### src/rtl/rf_sched_pkg.sv
// rf_sched_pkg: shared types and sizes for the register-file write scheduler.
//   state_e      scheduler FSM states (ST_CLEAR, ST_RUN)
//   aux_entry_t  one aux queue slot: valid, destination register, data
//   NREG/REG_AW/XLEN  register count, register address width, data width
package rf_sched_pkg;

  localparam int NREG   = 32;
  localparam int REG_AW = 5;
  localparam int XLEN   = 32;

  typedef enum logic {
    ST_CLEAR = 1'b0,
    ST_RUN   = 1'b1
  } state_e;

  typedef struct packed {
    logic              valid;
    logic [REG_AW-1:0] rd;
    logic [XLEN-1:0]   data;
  } aux_entry_t;

endpackage

### src/rtl/rf_aux_fifo.sv
// rf_aux_fifo: ordered queue of auxiliary register writes.
//   Circular storage with a per-entry valid bit, so that a writeback to the
//   same register can invalidate (squash) a queued write in place without
//   disturbing the order of the remaining entries.
// Ports:
//   clk, rst_n         clock, asynchronous active-low reset
//   flush              drop every entry (takes priority over all else)
//   push, push_rd/data enqueue one entry (caller guarantees room)
//   pop                retire the head entry (caller guarantees non-empty)
//   squash_en/rd       invalidate every stored entry targeting squash_rd
//   head               current head slot (valid may be 0 if squashed)
//   empty, full        occupancy flags (squashed slots still occupy space)
//   pend_mask          bit r set while a valid entry targets xr; bit 0 is 0
module rf_aux_fifo
  import rf_sched_pkg::*;
#(
  parameter int DEPTH = 4
) (
  input  logic              clk,
  input  logic              rst_n,
  input  logic              flush,
  input  logic              push,
  input  logic [REG_AW-1:0] push_rd,
  input  logic [XLEN-1:0]   push_data,
  input  logic              pop,
  input  logic              squash_en,
  input  logic [REG_AW-1:0] squash_rd,
  output aux_entry_t        head,
  output logic              empty,
  output logic              full,
  output logic [NREG-1:0]   pend_mask
);

  localparam int PW = $clog2(DEPTH);

  logic [PW-1:0]     wr_ptr_q, wr_ptr_d;
  logic [PW-1:0]     rd_ptr_q, rd_ptr_d;
  logic [PW:0]       cnt_q, cnt_d;
  logic [DEPTH-1:0]  vld_q, vld_d;
  logic [REG_AW-1:0] rd_q   [DEPTH];
  logic [XLEN-1:0]   data_q [DEPTH];

  always_comb begin
    vld_d    = vld_q;
    wr_ptr_d = wr_ptr_q;
    rd_ptr_d = rd_ptr_q;
    cnt_d    = cnt_q;
    if (flush) begin
      vld_d    = '0;
      wr_ptr_d = '0;
      rd_ptr_d = '0;
      cnt_d    = '0;
    end else begin
      // Squash only looks at already-stored entries; a same-cycle push to
      // the same register is newer than the writeback and must survive.
      if (squash_en) begin
        for (int i = 0; i < DEPTH; i++) begin
          if (vld_q[i] && (rd_q[i] == squash_rd)) vld_d[i] = 1'b0;
        end
      end
      if (pop) begin
        vld_d[rd_ptr_q] = 1'b0;
        rd_ptr_d        = rd_ptr_q + PW'(1);
      end
      // Applied after pop so a full-queue pop+push into the same slot
      // leaves the new entry valid.
      if (push) begin
        vld_d[wr_ptr_q] = 1'b1;
        wr_ptr_d        = wr_ptr_q + PW'(1);
      end
      cnt_d = cnt_q + (PW+1)'(push) - (PW+1)'(pop);
    end
  end

  always_ff @(posedge clk or negedge rst_n) begin
    if (!rst_n) begin
      vld_q    <= '0;
      wr_ptr_q <= '0;
      rd_ptr_q <= '0;
      cnt_q    <= '0;
    end else begin
      vld_q    <= vld_d;
      wr_ptr_q <= wr_ptr_d;
      rd_ptr_q <= rd_ptr_d;
      cnt_q    <= cnt_d;
    end
  end

  // Payload needs no reset: it is only observed through a set valid bit.
  always_ff @(posedge clk) begin
    if (push && !flush) begin
      rd_q[wr_ptr_q]   <= push_rd;
      data_q[wr_ptr_q] <= push_data;
    end
  end

  always_comb begin
    head.valid = vld_q[rd_ptr_q];
    head.rd    = rd_q[rd_ptr_q];
    head.data  = data_q[rd_ptr_q];
  end

  assign empty = (cnt_q == '0);
  assign full  = (cnt_q == (PW+1)'(DEPTH));

  always_comb begin
    pend_mask = '0;
    for (int i = 0; i < DEPTH; i++) begin
      if (vld_q[i]) pend_mask[rd_q[i]] = 1'b1;
    end
    pend_mask[0] = 1'b0;
  end

endmodule

### src/rtl/rf_write_sched.sv
// rf_write_sched: owner of the register file's single write port.
//   Writeback has fixed priority and passes straight through; auxiliary
//   writes wait in rf_aux_fifo and use the port in writeback-idle cycles.
//   After reset (or clear_req) every register x1..x31 is written with 0.
// Ports:
//   clk, rst_n                  clock, asynchronous active-low reset
//   clear_req                   start a clear sequence (ignored while clearing)
//   wb_we, wb_rd, wb_data       writeback write
//   aux_valid/ready/rd/data     aux request handshake
//   rf_we, rf_ad, rf_wd         register file we3/ad3/wd3
//   stall_o                     high for every cycle of a clear sequence
//   starve_o                    ask the pipeline for a writeback bubble
//   aux_pend_mask               registers with a valid queued write
// Build option: define RF_SCHED_STARVE_EN to build the head age counter and
//   drive starve_o; without it starve_o is tied low.
module rf_write_sched
  import rf_sched_pkg::*;
#(
  parameter int AUX_DEPTH  = 4,
  parameter int STARVE_LIM = 8
) (
  input  logic              clk,
  input  logic              rst_n,
  input  logic              clear_req,
  input  logic              wb_we,
  input  logic [REG_AW-1:0] wb_rd,
  input  logic [XLEN-1:0]   wb_data,
  input  logic              aux_valid,
  output logic              aux_ready,
  input  logic [REG_AW-1:0] aux_rd,
  input  logic [XLEN-1:0]   aux_data,
  output logic              rf_we,
  output logic [REG_AW-1:0] rf_ad,
  output logic [XLEN-1:0]   rf_wd,
  output logic              stall_o,
  output logic              starve_o,
  output logic [NREG-1:0]   aux_pend_mask
);

  localparam logic [REG_AW-1:0] IDX_FIRST = REG_AW'(1);
  localparam logic [REG_AW-1:0] IDX_LAST  = REG_AW'(NREG - 1);

  state_e            state_q, state_d;
  logic [REG_AW-1:0] idx_q, idx_d;

  logic              run;
  logic              wb_hit;
  logic              head_wr;
  logic              fifo_pop;
  logic              fifo_push;
  logic              fifo_flush;
  logic              fifo_empty;
  logic              fifo_full;
  logic              aux_rdy;
  logic              starve_int;
  aux_entry_t        head;
  logic [NREG-1:0]   pend_mask;
  logic              port_we;
  logic [REG_AW-1:0] port_ad;
  logic [XLEN-1:0]   port_wd;

  // State register
  always_ff @(posedge clk or negedge rst_n) begin
    if (!rst_n) begin
      state_q <= ST_CLEAR;
      idx_q   <= IDX_FIRST;
    end else begin
      state_q <= state_d;
      idx_q   <= idx_d;
    end
  end

  // Next-state logic
  always_comb begin
    state_d = state_q;
    idx_d   = idx_q;
    case (state_q)
      ST_CLEAR: begin
        if (idx_q == IDX_LAST) begin
          state_d = ST_RUN;
          idx_d   = IDX_FIRST;
        end else begin
          idx_d = idx_q + REG_AW'(1);
        end
      end
      ST_RUN: begin
        if (clear_req) begin
          state_d = ST_CLEAR;
          idx_d   = IDX_FIRST;
        end
      end
      default: begin
        state_d = ST_CLEAR;
        idx_d   = IDX_FIRST;
      end
    endcase
  end

  // Output logic: port mux and queue control
  always_comb begin
    run     = (state_q == ST_RUN);
    // A writeback to x0 is not a write and leaves the port to the queue.
    wb_hit  = wb_we && (wb_rd != '0);
    head_wr = run && !fifo_empty && head.valid && !wb_hit;
    // A squashed head is retired without a write even while writeback
    // holds the port.
    fifo_pop   = run && !fifo_empty && (!head.valid || !wb_hit);
    aux_rdy    = run && (!fifo_full || fifo_pop);
    fifo_push  = aux_valid && aux_rdy && (aux_rd != '0);
    fifo_flush = run && clear_req;

    port_we = 1'b0;
    port_ad = '0;
    port_wd = '0;
    if (!run) begin
      port_we = 1'b1;
      port_ad = idx_q;
    end else if (wb_hit) begin
      port_we = 1'b1;
      port_ad = wb_rd;
      port_wd = wb_data;
    end else if (head_wr) begin
      port_we = 1'b1;
      port_ad = head.rd;
      port_wd = head.data;
    end
  end

  rf_aux_fifo #(
    .DEPTH(AUX_DEPTH)
  ) u_aux_fifo (
    .clk       (clk),
    .rst_n     (rst_n),
    .flush     (fifo_flush),
    .push      (fifo_push),
    .push_rd   (aux_rd),
    .push_data (aux_data),
    .pop       (fifo_pop),
    .squash_en (run && wb_hit),
    .squash_rd (wb_rd),
    .head      (head),
    .empty     (fifo_empty),
    .full      (fifo_full),
    .pend_mask (pend_mask)
  );

`ifdef RF_SCHED_STARVE_EN
  localparam int              AGE_W   = $clog2(STARVE_LIM + 1);
  localparam logic [AGE_W-1:0] AGE_MAX = AGE_W'(STARVE_LIM);

  logic [AGE_W-1:0] age_q, age_d;
  logic             head_wait;

  // Age of the head entry: cycles it was valid but lost the port.
  always_comb begin
    head_wait = run && !fifo_empty && head.valid && !head_wr;
    age_d     = age_q;
    if (!run || fifo_flush || fifo_pop) begin
      age_d = '0;
    end else if (head_wait && (age_q != AGE_MAX)) begin
      age_d = age_q + AGE_W'(1);
    end
  end

  always_ff @(posedge clk or negedge rst_n) begin
    if (!rst_n) age_q <= '0;
    else        age_q <= age_d;
  end

  assign starve_int = (age_q >= AGE_MAX);
`else
  // No age counter: starve never asserts. The compare is constant false and
  // only keeps STARVE_LIM referenced in this build.
  assign starve_int = (STARVE_LIM < 0);
`endif

  // Every output is held low while reset is asserted.
  assign rf_we         = rst_n && port_we;
  assign rf_ad         = rst_n ? port_ad : '0;
  assign rf_wd         = rst_n ? port_wd : '0;
  assign stall_o       = rst_n && !run;
  assign aux_ready     = rst_n && aux_rdy;
  assign starve_o      = rst_n && starve_int;
  assign aux_pend_mask = rst_n ? pend_mask : '0;

endmodule

### config.mk
export PLATFORM = ihp-sg13g2
export DESIGN_NAME = rf_write_sched
export DESIGN_NICKNAME = d
export VERILOG_FILES = /design/src/rtl/rf_sched_pkg.sv /design/src/rtl/rf_aux_fifo.sv /design/src/rtl/rf_write_sched.sv
export SDC_FILE = /design/constraint.sdc
export NUM_CORES = 1
export LEC_CHECK = 0
export ABC_CLOCK_PERIOD_IN_PS = 3600
export BUFFER_PORTS_ARGS = -buffer_cell sg13g2_buf_2
export CAP_MARGIN = 20
export CORE_AREA = 18 18 204 207
export CTS_CLUSTER_SIZE = 7
export DETAILED_ROUTE_END_ITERATION = 12
export DIE_AREA = 0 0 222 225
export PLACE_DENSITY = 0.72
export SLEW_MARGIN = 0
export SYNTH_ARGS = -nofsm -noshare
export SYNTH_HDL_FRONTEND = slang
export SYNTH_SLANG_ARGS = --single-unit
### constraint.sdc
create_clock -name clk -period 3.6 [get_ports clk]
set_input_delay 1.08 -clock clk [delete_from_list [all_inputs] [get_ports clk]]
set_output_delay 1.08 -clock clk [all_outputs]
set_load 0.005 [all_outputs]
==> flow_metrics.env, run 1 <==
export IMPL_status="finished, violations left"
export IMPL_violations="max-fanout violations"
export IMPL_wl_metal2_um=18100
export IMPL_hp_class="reg -> reg"
export IMPL_cts_hold_buf=0
export IMPL_synth_compound_area_share_pct=9.07
export IMPL_h_tree_depth=5
export IMPL_grt_overflow=0
export IMPL_yosys_area_share_xor_xnor_pct=2.30
export IMPL_routed_wl_metal3_um=16200
export IMPL_final_cells=1149
export IMPL_drtPass1Iterations=5
export IMPL_min_from="u_aux_fifo.data_q[3][5]$_DFFE_PP_"
export IMPL_setup_viol=0
export IMPL_drt_iter0_markers=345
export IMPL_drv_fanout=1
export IMPL_ys_warn_count=1
export IMPL_grt_max_degree=17
export IMPL_period_share_pct=95.3
export IMPL_antenna_found_initial=0
export IMPL_reg2reg_to="u_aux_fifo.data_q[2][28]$_DFFE_PP_"
export IMPL_grt_pass1_vias=7465
export IMPL_maxCapViolCount=0
export IMPL_p_sw_share_pct=22.3
export IMPL_yosys_area_top_type="dfrbpq_1"
export IMPL_yosys_area_share_simple_pct=9.50
export IMPL_syn_area_mm2=0.0170
export IMPL_numPlacedInstances=1095
export IMPL_diodes=0
export IMPL_cts_sink_count=165
export IMPL_worst_pin_slew_ns=0.696
export IMPL_synth_comb_area_leader="multiplexers"
export IMPL_area_delta_synth_final_pct=20.1
export IMPL_cts_tree="built"
export IMPL_fin_nets=1225
export IMPL_core_area_mm2=0.0344
export IMPL_die_area_mm2=0.0500
export IMPL_p_int_uw=6010
export IMPL_powerDensity_mw_per_mm2=379
export IMPL_crit_arrival_ns=2.35
export IMPL_cts_inserted_buffers=49
export IMPL_drv_slew=0
export IMPL_die_w_um=222
export IMPL_fin_setup_tns_ns=0
export IMPL_rows=49
export IMPL_worst_hold_slack_ns=0.315
export IMPL_ant_nets=0
export IMPL_skew_ns=0.00592
export IMPL_die_h_um=225
export IMPL_hpwl_um=26900
export IMPL_rrSetupSlack_ns=1.67
export IMPL_routed_wl_um=35500
export IMPL_cts_setup_buffers=0
export IMPL_mostFrequentLayoutCell="dfrbpq_1"
export IMPL_ys_top_cells_by_area="dfrbpq_1 47%, mux2_1 16%, mux4_1 8.5%"
export IMPL_num_vias=7207
export IMPL_hold_viol_final=0
export IMPL_initial_utilization_pct=49.5
export IMPL_p_sw_uw=1730
export IMPL_p_leak_uw=1.01
export IMPL_remaining_drc_errors=0
export IMPL_yosysSeqAreaShare_pct=47.5
export IMPL_ys_flop_type="dfrbpq_1"
export IMPL_slew_headroom_pct=72.3
export IMPL_gp_congestion=0.533
export IMPL_layout_setup_ws_ns=0.169
export IMPL_grt_util_all_layers_pct=9.24
export IMPL_taps=0
export IMPL_cp_start_kind="primary input"
export IMPL_clockBufferDepth=3
export IMPL_clkPwrFrac_pct=24.9
export IMPL_hold_path_depth=1
export IMPL_worstSkewPairLatency_ns=0.37
export IMPL_critical_path_class="in -> out"
export IMPL_combinationalPowerShare_pct=23.4
export IMPL_worstReg2RegStart="run$_DFF_PN0_"
export IMPL_synth_top_area_share_pct=47.5
export IMPL_synthMuxAreaShare_pct=24.5
export IMPL_port_buffer_count=149
export IMPL_rsz0062_at_grt="no"
export IMPL_final_min_clock_period_ns=3.43
export IMPL_wire_per_inst_um=30.9
export IMPL_p_seq_share_pct=51.7
export IMPL_syn_avg_cell_area_um2=20.7
export IMPL_grt_pass1_wl_um=53200
export IMPL_hold_path_end="u_aux_fifo.data_q[3][5]$_DFFE_PP_"
export IMPL_total_power_uw=7740
export IMPL_synth_distinct_cells=35
export IMPL_post_place_ws_ns=0.181
export IMPL_syn_inst=823
export IMPL_cts_reportedPaths_clkPinSlew_ns=0.02
export IMPL_end_kind="output port"
export IMPL_layout_common_cells="165 x dfrbpq_1, 156 x buf_2, 150 x mux2_1, 148 x tiehi, 95 x a22oi_1"
export IMPL_post_cts_resized=0
export IMPL_cp_required_ns=2.52
export IMPL_ios=152
export IMPL_synth_seq_cells=165
export IMPL_viasPerCell=6.27
export IMPL_vdd_drop_max_v=0.00853
export IMPL_dr_wl_metal4_um=1110
export IMPL_cts_root_buf="buf_8"
export IMPL_fmax_mhz=291
export IMPL_rr_worst_depth=8
export IMPL_drive_above_1_share_pct=19.0
export IMPL_cp_max_fo=8
==> worst max path at each step <==
stage / cells after the start / from / slack, ns / end
2_1_floorplan: 9 / wb_rd[0] / 0.59 / rf_wd[10]
3_3_place_gp: 9 / wb_rd[0] / 0.28 / rf_wd[13]
3_5_place_dp: 9 / wb_rd[0] / 0.18 / rf_wd[9]
4_1_cts: 9 / wb_rd[0] / 0.18 / rf_wd[9]
5_1_grt: 9 / wb_rd[0] / 0.06 / rf_wd[9]
6_report: 9 / wb_rd[0] / 0.17 / rf_wd[9]
==> metal layers <==
layer	vias up	track usage, %	part of all wire (%)
Metal4	11	0.163	3.1
Metal2	3330	22.1	51
Metal3	184	15.3	46
Metal5	-	0	0.037
Metal1	3682	-	-
==> registers in the layout, indices dropped and copies added (netlist names) <==
name and flops:
u_aux_fifo.data_q 128, u_aux_fifo.rd_ptr_q 2, idx_q 5, u_aux_fifo.vld_q 4, u_aux_fifo.wr_ptr_q 2, run 1
u_aux_fifo.rd_q 20, u_aux_fifo.cnt_q 3
==> synth_stat cells, types with 2 or more instances <==
cell      number
xor2_1        14
nand2_1       16
nand3_1       11
a22oi_1       95
a21o_1         6
mux4_1        38
nand3b_1       2
nor4_2         2
or2_1          2
nand2b_1       3
nand4_1       12
buf_8         12
a21oi_1       35
and4_1         4
and2_1        22
buf_2         10
inv_1         15
nor2b_1       13
mux2_1       150
nor2_1        47
nor4_1         5
nor2b_2        2
buf_4          6
and3_2         7
o21ai_1       10
xnor2_1       13
dfrbpq_1     165
nor3_1        20
and3_1         7
buf_16         3
buf_1         72
==> power by group through the flow <==
stage | clock network (µW) | registers [µW] | logic, µW
3_5_place_dp | 0 | 4030 | 1800
6_report | 1930 | 4000 | 1820
4_1_cts | 1950 | 4010 | 1810
3_3_place_gp | 0 | 4000 | 1770
5_1_grt | 2030 | 4070 | 1960
2_1_floorplan | 0 | 3830 | 1550
==> cell families after synthesis <==
group / after synthesis
AND/OR/NAND/NOR: 175
other: 2
buffers and inverters: 118
flip-flops: 165
XOR/XNOR: 27
AO/OA/AOI/OAI: 148
multiplexers: 188
==> area by class of cell <==
class	instances	area [µm²]
clock inverters	5	27.2
multi-input cells	538	7730
fillers	1749	14000
tie cells	150	1090
inverters	15	81.6
repair buffers	227	1940
clock buffers	49	1500
flip-flops and latches	165	8080
==> metrics by stage <==
step	area (µm²)	utilization, %
final	20400	59.4
after global routing	20400	59.4
after CTS	20400	59.4
after detailed placement	18900	55.0
after global placement	18900	55.0
after floorplan	18100	-
==> critical path: stages <==
cell,delay [ns]
buf_2,0.11
nor4_2,0.19
a21oi_2,0.14
buf_1,0.18
buf_1,0.17
buf_1,0.19
a22oi_1,0.14
nor2_1,0.05
buf_2,0.08
No activity file was read; power rests on OpenSTA's default activity.
==> run 2, diff against run 1 <==
--- a/config.mk
+++ b/config.mk
@@ -14,3 +14,3 @@
 export DIE_AREA = 0 0 222 225
-export PLACE_DENSITY = 0.72
+export PLACE_DENSITY = 0.83
 export SLEW_MARGIN = 0
--- a/constraint.sdc
+++ b/constraint.sdc
@@ -3,2 +3,2 @@
 set_output_delay 1.08 -clock clk [all_outputs]
-set_load 0.005 [all_outputs]
+set_load 0.1 [all_outputs]
==> run 2 against run 1 <==
Fmax rose by 0.94%. Critical path type unchanged. Highest routed layer unchanged. Largest power group unchanged. Largest cell class unchanged. Sequential cell count did not move. The flow still finishes with violations (max-fanout violations). Non-clock buffer count rose by 1. Register-to-register slack got worse by 0.10 ns.
==> flow_metrics.env, run 2 (same netlist as run 1, synthesis figures left out) <==
export IMPL_status="finished, violations left"
export IMPL_violations="max-fanout violations"
export IMPL_drt_iter0_markers=433
export IMPL_max_stage_delay_ns=0.19
export IMPL_end_kind="output port"
export IMPL_die_area_mm2=0.0500
export IMPL_fin_setup_tns_ns=0
export IMPL_reg_largest_list="u_aux_fifo.data_q (128), u_aux_fifo.rd_q (20), idx_q (5)"
export IMPL_wire_per_inst_um=32.2
export IMPL_die_w_um=222
export IMPL_cts_tree="built"
export IMPL_drv_slew=0
export IMPL_hold_path_depth=1
export IMPL_crit_arrival_ns=2.32
export IMPL_ant_nets=0
export IMPL_grt_util_all_layers_pct=9.72
export IMPL_grt_overflow=0
export IMPL_maxCapViolCount=0
export IMPL_fillCellCount=1540
export IMPL_cts_root_buf="buf_8"
export IMPL_fin_nets=1226
export IMPL_area_delta_synth_final_pct=28.3
export IMPL_post_place_ws_ns=0.202
export IMPL_crit_slowest_cell="nor4_2"
export IMPL_layout_common_cells="165 x dfrbpq_1, 150 x mux2_1, 148 x tiehi, 116 x buf_2, 95 x a22oi_1"
export IMPL_final_min_clock_period_ns=3.40
export IMPL_cts_setup_buffers=0
export IMPL_port_buffer_count=149
export IMPL_setup_viol=0
export IMPL_h_tree_depth=5
export IMPL_grt_pass1_wl_um=56500
export IMPL_cts_inserted_buffers=49
export IMPL_critical_path_class="in -> out"
export IMPL_cp_start_kind="primary input"
export IMPL_drv_fanout=1
export IMPL_drive_above_1_share_pct=18.8
export IMPL_worstPathCellList="buf_2, nor4_2, a21oi_2, buf_2, buf_1, buf_1, a22oi_1, nor2_1, buf_16"
export IMPL_cts_sink_count=165
export IMPL_cp_required_ns=2.52
export IMPL_rows=49
export IMPL_layout_setup_ws_ns=0.201
export IMPL_clockBufferDepth=3
export IMPL_worst_pin_slew_ns=0.666
export IMPL_rsz0062_at_grt="no"
export IMPL_numPlacedInstances=1096
export IMPL_period_share_pct=94.4
export IMPL_num_vias=7568
export IMPL_rrSetupSlack_ns=1.57
export IMPL_gp_congestion=0.573
export IMPL_post_cts_resized=0
export IMPL_remaining_drc_errors=0
export IMPL_worst_hold_slack_ns=0.314
export IMPL_ios=152
export IMPL_cts_reportedPaths_clkPinSlew_ns=0.02
export IMPL_skew_ns=0.0186
export IMPL_final_cells=1150
export IMPL_cts_hold_buf=0
export IMPL_taps=0
export IMPL_antenna_found_initial=0
export IMPL_diodes=0
export IMPL_viasPerCell=6.58
export IMPL_cp_max_fo=8
export IMPL_hp_class="reg -> reg"
export IMPL_hold_viol_final=0
export IMPL_slew_headroom_pct=73.5
export IMPL_routed_wl_um=37000
export IMPL_p_leak_uw=0.988
export IMPL_largest_reg_flops=128
export IMPL_hpwl_um=27800
export IMPL_vdd_drop_max_v=0.00632
export IMPL_largest_register="u_aux_fifo.data_q"
export IMPL_die_h_um=225
export IMPL_worstSkewPairLatency_ns=0.38
export IMPL_fmax_mhz=294
export IMPL_rr_worst_depth=7
export IMPL_min_from="u_aux_fifo.data_q[1][4]$_DFFE_PP_"
export IMPL_grt_max_degree=17
export IMPL_powerDensity_mw_per_mm2=370
export IMPL_drtPass1Iterations=7
export IMPL_initial_utilization_pct=49.5
export IMPL_mostFrequentLayoutCell="dfrbpq_1"
export IMPL_reg2reg_to="u_aux_fifo.data_q[0][7]$_DFFE_PP_"
export IMPL_worstReg2RegStart="u_aux_fifo.rd_ptr_q[0]$_DFFE_PN0P_"
export IMPL_core_area_mm2=0.0344
export IMPL_grt_pass1_vias=7788
export IMPL_total_power_uw=8080
export IMPL_hold_path_end="u_aux_fifo.data_q[1][4]$_DFFE_PP_"
==> run 2: cell types whose count changed in the layout (fill, tap and decap cells not counted) <==
cell    previous run  this run
buf_2            156       116
buf_1             70        73
buf_16            16        54
buf_8             33        34
buf_4              1         0
==> run 2: how the worst max path moves through the flow <==
| stage | startpoint | endpoint | slack (ns) | cells after the start |
|---|---|---|---|---|
| 4_1_cts | wb_rd[1] | rf_wd[27] | 0.20 | 9 |
| 2_1_floorplan | wb_rd[0] | rf_ad[4] | 0.03 | 8 |
| 6_report | wb_rd[1] | rf_wd[27] | 0.20 | 9 |
| 5_1_grt | wb_rd[2] | rf_wd[27] | 0.08 | 9 |
| 3_5_place_dp | wb_rd[1] | rf_wd[27] | 0.20 | 9 |
| 3_3_place_gp | wb_rd[1] | rf_wd[25] | 0.26 | 9 |
==> run 2: area by class of cell <==
cell class	count	area (µm²)	share of cell area, %
clock buffer	49	1500	6.89
clock inverter	5	27.2	0.125
inverter	15	81.6	0.374
multi-input combinational	538	7730	35.4
sequential	165	8080	37.0
tie	150	1090	4.98
timing repair buffer	228	3330	15.2
==> run 2: where the power goes <==
part	switching [µW]	internal (µW)	total (µW)
Clock	612	1320	1930
Sequential	404	3630	4040
Combinational	957	1150	2110
==> run 2: worst max-delay path, delay by kind of cell <==
family,cells,cell delay (ns)
buffers and inverters,5,0.69
and+or+nand+nor,2,0.30
AOI/OAI and AO/OA,2,0.24
==> run 2: stage by stage <==
stage | utilization [%] | cell area (µm²)
CTS | 63.5 | 21800
global route | 63.5 | 21800
global placement | 59.0 | 20300
floorplan | - | 18100
detailed placement | 59.0 | 20300
finish | 63.5 | 21800
==> run 2: routing by layer <==
| layer | GRT usage (%) | vias to the layer above | wire, µm |
|---|---|---|---|
| Metal1 | - | 3703 | - |
| Metal2 | 24.1 | 3517 | 18700 |
| Metal3 | 15.4 | 334 | 16400 |
| Metal4 | 0.155 | 14 | 1830 |
| Metal5 | 0 | - | 98 |
